File: src/rtl/decoder_select_sequencer.sv
// Steps a 2-bit decoder select through P0..P3, free-running at DIV or one position per handshake.
// Optional SEQ_MASK_EN adds Mask[3:0] to skip marked positions.
module decoder_select_sequencer #(
   parameter int DIV   = 4,
   parameter int DIV_W = 8
) (
   input  logic       Clk,
   input  logic       Rst_n,
   input  logic       Run,
   input  logic       Dir,
   input  logic       Clear,
   input  logic       StepReq,
`ifdef SEQ_MASK_EN
   input  logic [3:0] Mask,
`endif
   output logic       StepAck,
   output logic       Sel1,
   output logic       Sel0,
   output logic       Tick,
   output logic       Wrap
);

   typedef enum logic [1:0] {P0 = 2'd0, P1 = 2'd1, P2 = 2'd2, P3 = 2'd3} pos_t;

   localparam logic [DIV_W-1:0] LP_TC = DIV_W'(DIV - 1);

   pos_t             r_pos;
   logic [DIV_W-1:0] r_presc;
   logic             r_tick, r_wrap, r_ack;
   // Set by reset: a request still high from before reset must drop before it counts.
   logic             r_blk;

   pos_t w_nxt;
   logic w_nxt_wrap, w_can_move, w_fr_adv, w_st_adv;

`ifdef SEQ_MASK_EN
   always_comb begin
      logic [2:0] v_t;
      v_t        = '0;
      w_nxt      = r_pos;
      w_nxt_wrap = 1'b0;
      w_can_move = 1'b0;
      // Scan farthest-first so the nearest unmasked candidate wins.
      for (int k = 4; k >= 1; k--) begin
         v_t = Dir ? ({1'b0, r_pos} - 3'(k)) : ({1'b0, r_pos} + 3'(k));
         if (!Mask[v_t[1:0]]) begin
            w_can_move = 1'b1;
            w_nxt      = pos_t'(v_t[1:0]);
            w_nxt_wrap = v_t[2];
         end
      end
   end
`else
   always_comb begin
      w_can_move = 1'b1;
      w_nxt      = Dir ? pos_t'(r_pos - 2'd1) : pos_t'(r_pos + 2'd1);
      w_nxt_wrap = Dir ? (r_pos == P0) : (r_pos == P3);
   end
`endif

   assign w_fr_adv = Run && (r_presc == LP_TC);
   assign w_st_adv = !Run && StepReq && !r_ack && !r_blk;

   always_ff @(posedge Clk or negedge Rst_n) begin
      if (!Rst_n) begin
         r_pos   <= P0;
         r_presc <= '0;
         r_tick  <= 1'b0;
         r_wrap  <= 1'b0;
         r_ack   <= 1'b0;
         r_blk   <= 1'b1;
      end else begin
         r_tick <= 1'b0;
         r_wrap <= 1'b0;
         if (!StepReq) begin
            r_ack <= 1'b0;
            r_blk <= 1'b0;
         end
         if (Clear) begin
            r_pos   <= P0;
            r_presc <= '0;
         end else begin
            if (Run)
               r_presc <= (r_presc == LP_TC) ? '0 : r_presc + 1'b1;
            if (w_fr_adv || w_st_adv) begin
               if (w_can_move)
                  r_pos <= w_nxt;
               r_tick <= w_can_move;
               r_wrap <= w_can_move && w_nxt_wrap;
            end
            if (w_st_adv)
               r_ack <= 1'b1;
         end
      end
   end

   assign Sel1    = r_pos[1];
   assign Sel0    = r_pos[0];
   assign Tick    = r_tick;
   assign Wrap    = r_wrap;
   assign StepAck = r_ack;

endmodule

File: config.mk
export PLATFORM = asap7
export DESIGN_NAME = decoder_select_sequencer
export DESIGN_NICKNAME = d
export VERILOG_FILES = /design/src/rtl/decoder_select_sequencer.sv
export SDC_FILE = /design/constraint.sdc
export NUM_CORES = 1
export LEC_CHECK = 0
export ABC_AREA = 1
export BUFFER_PORTS_ARGS = -buffer_cell BUFx4_ASAP7_75t_R
export CAP_MARGIN = 5
export CORE_AREA = 1 1 5.9 6.1
export CORNER = BC
export DETAILED_ROUTE_END_ITERATION = 10
export DIE_AREA = 0 0 6.9 7.1
export GPL_TIMING_DRIVEN = 0
export PLACE_DENSITY = 0.72
export SLEW_MARGIN = 20
export SYNTH_ARGS = -nofsm -noshare
export SYNTH_HDL_FRONTEND = slang
export SYNTH_SLANG_ARGS = --single-unit
File: constraint.sdc
# times in ps, capacitances in fF
create_clock -name Clk -period 261 [get_ports Clk]
set_clock_uncertainty 5 [all_clocks]
set_input_delay 52.2 -clock Clk [delete_from_list [all_inputs] [get_ports Clk]]
set_output_delay 52.2 -clock Clk [all_outputs]
set_load 10 [all_outputs]
==> impl_results.md, run 1 <==
* Status: completed
* Count leader, synth: INVx1
* Root Buffer: BUFx2
* Final setup viols at 0
* Pint at 0.1302 mW
* Flops & latches, synth at 14
* # IOs at 11
* Clock sink total at 14
* CTS tree: built
* Tmin final at 191.2 ps
* Kind of start point of the critical path: flop
* Gate power share at 43.1%
* Commonest cells post-synth: INVx1, NAND2x1, DFFASRHQNx1, NOR2x1
* Worst slew pin tran at 38.71 ps
* GR Util M3 at 12.05%
* Pin count of the biggest net entering global routing at 15
* Gr usage total at 5.288%
* Leak at 6.909 nW
* Average size of a mapped cell at 0.1328 um2
* Reg2reg setup slack at 102 ps
* # resized after CTS at 0
* Area leader, netlist: DFFASRHQNx1
* Post-Route WL at 184 um
* Overflow after GRT at 0
* DR DRC count at 0
* # diodes at 0
* NumNets Final at 126
* Core footprint at 23.62 um2
* Proportion of layout cells with a drive suffix above 1 at 21.85%
* M4 GRT Util at 1.503%
* Clock Latency Late Sink at 31 ps
* Worst Hold Class: in -> async
* Num CTS Buffers at 3
* I/O Buffers at 9
* Die span in y at 7.100 um
* Rows at 18
* Worst slew margin at 87.90%
* Final Hold Vio Count at 0
* Sequential power share at 29.8%
* Mapped Area at 12.35 um2
* Synth area leaders: DFFASRHQNx1, NAND2x1, NOR2x1
* Placer congestion estimate at 0.5016
* Hold_buf cts at 0
* NetSw at 0.08886 mW
* Post-route cell area at 15.28 um2
* Switching part of the total at 40.57%
* Die area at 48.99 um2
* Synth async-reset ratio at 100.0%
* RSZ-0062 raised after global routing: false
* Total negative slack at 0 ps
* Place WS at 98.26 ps
* Seq/Total Area, Yosys at 42.98%
* CP Capture Type: primary output
* Post-CTS Setup Bufs at 0
* DR vias at 798
* First-pass GRT wire length at 335 um
* ANT nets after route at 0
* Reg-to-reg critical path startpoint: r_presc[0]
* Worst Path Required at 204 ps
* Max Cap Viol at 0
* Fillers at 141
* Post-route setup slack at 69.84 ps
* CTS H-tree lvls at 1
* P&R area growth vs syn at 23.73%
* Vias in the first global route at 830
* Fin crit share at 73.24%
* M2 Use GR at 9.962%
* DR WL/cell at 1.187 um
* Max Freq at 5.231 GHz
* Post-DP HPWL at 147.7 um
* Pins over their slew limit at 0
* CTS clk-pin slew, worst paths at 19 ps
* Clock power frac at 27.0%
* Critical path arrival at 134 ps
* Starting Density at 52.28%
* Maximum clock path buffer count at 2
* Top_reg_cell synth: DFFASRHQNx1
* Fin Hold WS at 15.29 ps
* Distinct cell type count after synthesis at 23
* Total power at 0.2190 mW
* Worst r2r path cells at 6
* Yosys warns at 1
* Max Fanout on Critical Path at 5
* Yosys top cell area share at 42.98%
* Post-Synthesis Cells at 93
* DR pass1 iterations at 2
* Cell Area, Placed at 14.89 um2
* CP Class: reg -> out
* GR peak layer: M3
* Worst reg2reg path endpoint: r_pos[0]
* Critical path startpoint: r_pos[1]
* Initial DRC count at 4
* Vias per cell at 5.148
* Die width at 6.900 um
* Pwr dens at 14330 nW/um2
* Peak supply drop at 5.508 mV
## how the worst max path moves through the flow
stage | to | cells past startpoint
global placement | Wrap | 7
floorplan | Sel1 | 1
global route | Sel1 | 2
detailed placement | Wrap | 7
CTS | Sel1 | 2
finish | Sel1 | 2
## power by group through the flow
stage,Combinational [mW],Sequential [mW],Clock [mW]
floorplan,0.0766,0.0665,0
finish,0.0945,0.0653,0.0592
global route,0.0983,0.0658,0.0616
detailed placement,0.0949,0.0670,0
global placement,0.0940,0.0668,0
CTS,0.0950,0.0654,0.0603
## layout by cell type (no fill, tap or decap)
master,synthesis,final
AND2x2,3,3
AND3x1,5,5
AO21x1,4,4
AO22x1,1,1
AOI211x1,1,1
AOI21x1,5,5
BUFx2,1,4
BUFx3,1,1
BUFx4,0,9
BUFx8,0,1
DFFASRHQNx1,14,14
INVx1,17,17
INVx2,2,2
INVx4,1,1
NAND2x1,15,15
NAND3x1,1,1
NAND3x2,1,1
NOR2x1,10,10
NOR2x2,1,1
NOR3x1,2,2
OA21x2,1,1
OAI21x1,4,4
OR2x4,1,1
TIEHIx1,1,14
XOR2x2,1,1
## stage by stage
| stage | utilization, % | cells |
|---|---|---|
| after floorplan | - | 106 |
| after global placement | 63.02 | 151 |
| after detailed placement | 63.02 | 151 |
| after CTS | 64.69 | 155 |
| after global routing | 64.69 | 155 |
| final | 64.69 | 155 |
## sequential cells by signal (all words and copies together) (netlist names)
name,cells
Wrap,1
r_presc,8
r_pos,2
StepAck,1
r_blk,1
Tick,1
## cell families after synthesis
logic type,share of synthesized area [%]
buf+inv,8.973
simple gates,31.76
flops,42.98
other cells,0.3542
compound gates,14.64
xor+xnor,1.299
## layout make-up
| type | instances | area (um2) | share of cell area, % |
|---|---|---|---|
| plain buffers | 2 | 0.1604 | 1.050 |
| clock buffers | 4 | 0.3937 | 2.576 |
| inverters | 20 | 0.9477 | 6.202 |
| multi-input cells | 56 | 5.890 | 38.55 |
| flip-flops and latches | 14 | 5.307 | 34.73 |
| well taps | 36 | 1.050 | 6.870 |
| tie cells | 14 | 0.6124 | 4.008 |
| repair buffers | 9 | 0.9185 | 6.011 |
## worst max-delay path, cell delays in order (launching register included)
cell         delay [ps]
DFFASRHQNx1          55
INVx1                18
BUFx4                29
## layer usage
| layer | wire length (um) | vias up |
|---|---|---|
| M2 | 64 | 433 |
| M6 | 0 | 0 |
| M3 | 103 | 34 |
| M7 | 0 | - |
| M1 | - | 319 |
| M4 | 9 | 12 |
| M5 | 7 | 0 |
(Power assumes the default switching activity.)
==> run 2: changes to the inputs <==
clock period = 185 ps   (was 261 ps; I/O delays follow)
==> run 2 against run 1 <==
- count of clock-buffer cells in the layout unchanged
- die area unchanged
- critical path depth unchanged
- non-clock buffer count increased by 1
- first-iteration DRC count unchanged
- clock power increased by 41%
- cell count increased by 0.65%
==> impl_results.md, run 2 (synthesis gave the netlist of run 1 again) <==
* Biggest register: r_presc
* CTS clk-pin slew, worst paths at 19 ps
* Leading registers by flop count: r_presc x8, r_pos x2
* Die span in y at 7.100 um
* CTS H-tree lvls at 1
* NetSw at 0.1255 mW
* Worst Path Required at 143 ps
* Core footprint at 23.62 um2
* Overflow after GRT at 0
* Rows at 18
* Max Cap Viol at 0
* Root Buffer: BUFx2
* Worst reg2reg path endpoint: r_pos[0]
* ANT nets after route at 0
* Critical path arrival at 134 ps
* Final setup viols at 0
* I/O Buffers at 9
* Worst r2r path cells at 6
* CP max-delay cell: DFFASRHQNx1
* Maximum clock path buffer count at 2
* Most common cell after layout, fill and taps aside: INVx1
* Sequential power share at 29.8%
* Area taken by multi-input logic gates at 5.890 um2
* Largest register FFs at 8
* Leak at 6.953 nW
* Total power at 0.3094 mW
* Post-Route WL at 184 um
* Pwr dens at 20160 nW/um2
* Peak supply drop at 7.771 mV
* Commonest cells after routing, fill and taps aside: INVx1, NAND2x1, DFFASRHQNx1, TIEHIx1, NOR2x1
* Post-DP HPWL at 147.7 um
* Fillers at 141
* Register Area at 5.307 um2
* Pin count of the biggest net entering global routing at 15
* Reg2reg setup slack at 26 ps
* CP Class: reg -> out
* RSZ-0062 raised after global routing: false
* DR vias at 805
* CP Capture Type: primary output
* Crit-path leading delay family: flip-flops
* Starting Density at 52.28%
* Reg-to-reg critical path startpoint: r_presc[0]
* Max Fanout on Critical Path at 5
* Die area at 48.99 um2
* Pins over their slew limit at 0
* Pint at 0.1840 mW
* Placer congestion estimate at 0.5016
* Tmin final at 176.0 ps
* # IOs at 11
* Gr usage total at 5.288%
* Total negative slack at 0 ps
* Max Freq at 5.683 GHz
* Worst slew margin at 87.92%
* # diodes at 0
* First-pass GRT wire length at 335 um
* Status: completed
* Kind of start point of the critical path: flop
* CTS tree: built
* # resized after CTS at 0
* Max incr delay on CP at 55 ps
* Post-CTS Setup Bufs at 0
* Post-route cell area at 15.35 um2
* Clock sink total at 14
* CP cell instances: INVx1, BUFx4
* Num CTS Buffers at 3
* Clock Latency Late Sink at 31 ps
* Hold_buf cts at 0
* Gate power share at 43.2%
* Die width at 6.900 um
* Clock power frac at 27.0%
* P&R area growth vs syn at 24.32%
* Finished Layout Cells at 156
* Worst Hold Class: in -> async
* Vias in the first global route at 830
* WP buf/inv at 2
* Worst slew pin tran at 38.67 ps
* DR WL/cell at 1.179 um
* Final Hold Vio Count at 0
* Cell Area, Placed at 14.89 um2
* DR DRC count at 0
* Vias per cell at 5.160
* DR pass1 iterations at 2
* Switching part of the total at 40.54%
* NumNets Final at 127
* Proportion of layout cells with a drive suffix above 1 at 22.50%
* Initial DRC count at 4
* Placed cells at 151
* Fin crit share at 95.11%
* Core Util, Final at 65.00%
run 2: layout make-up:
class | instances | share of cell area, %
tie cells | 14 | 3.989
well taps | 36 | 6.838
clock buffers | 4 | 2.564
multi-input cells | 56 | 38.37
flip-flops and latches | 14 | 34.57
repair buffers | 10 | 6.458
plain buffers | 2 | 1.045
inverters | 20 | 6.173
run 2: power by group through the flow:
stage	combinational (mW)	clock [mW]	sequential, mW
final	0.134	0.0836	0.0922
after global routing	0.139	0.0869	0.0928
after CTS	0.134	0.0851	0.0923
after detailed placement	0.134	0	0.0945
after global placement	0.133	0	0.0942
after floorplan	0.108	0	0.0938
run 2: worst max-delay path by stage:
| stage | from | to | slack, ps | cells past startpoint |
|---|---|---|---|---|
| finish | r_pos[1] | Sel1 | 9 | 2 |
| global route | r_pos[1] | Sel1 | 5 | 2 |
| CTS | r_pos[1] | Sel1 | 9 | 2 |
| detailed placement | r_presc[0] | r_pos[0] | 29 | 6 |
| global placement | r_presc[0] | r_pos[1] | 30 | 6 |
| floorplan | r_presc[0] | r_pos[1] | 37 | 6 |
run 2: worst register-to-register path, stage by stage, from the launching register on:
cell	delay, ps
DFFASRHQNx1	54
NOR2x2	18
NAND2x1	20
INVx1	14
AOI21x1	15
AOI21x1	10
NOR2x1	9
run 2: routing by layer:
metal / wire length (um) / up-vias / GRT usage (%)
M6: 0 / 0 / 0
M2: 64 / 437 / 9.962
M5: 7 / 0 / 2.107
M1: - / 321 / -
M7: 0 / - / 0
M3: 103 / 35 / 12.05
M4: 10 / 12 / 1.503
run 2: metrics by stage:
step	worst slack, ps	hold slack (ps)
2_1_floorplan	37.23	6.208
3_3_place_gp	30.15	36.77
3_5_place_dp	28.94	36.86
4_1_cts	8.579	0.1055
5_1_grt	5.214	11.83
6_report	9.039	11.54
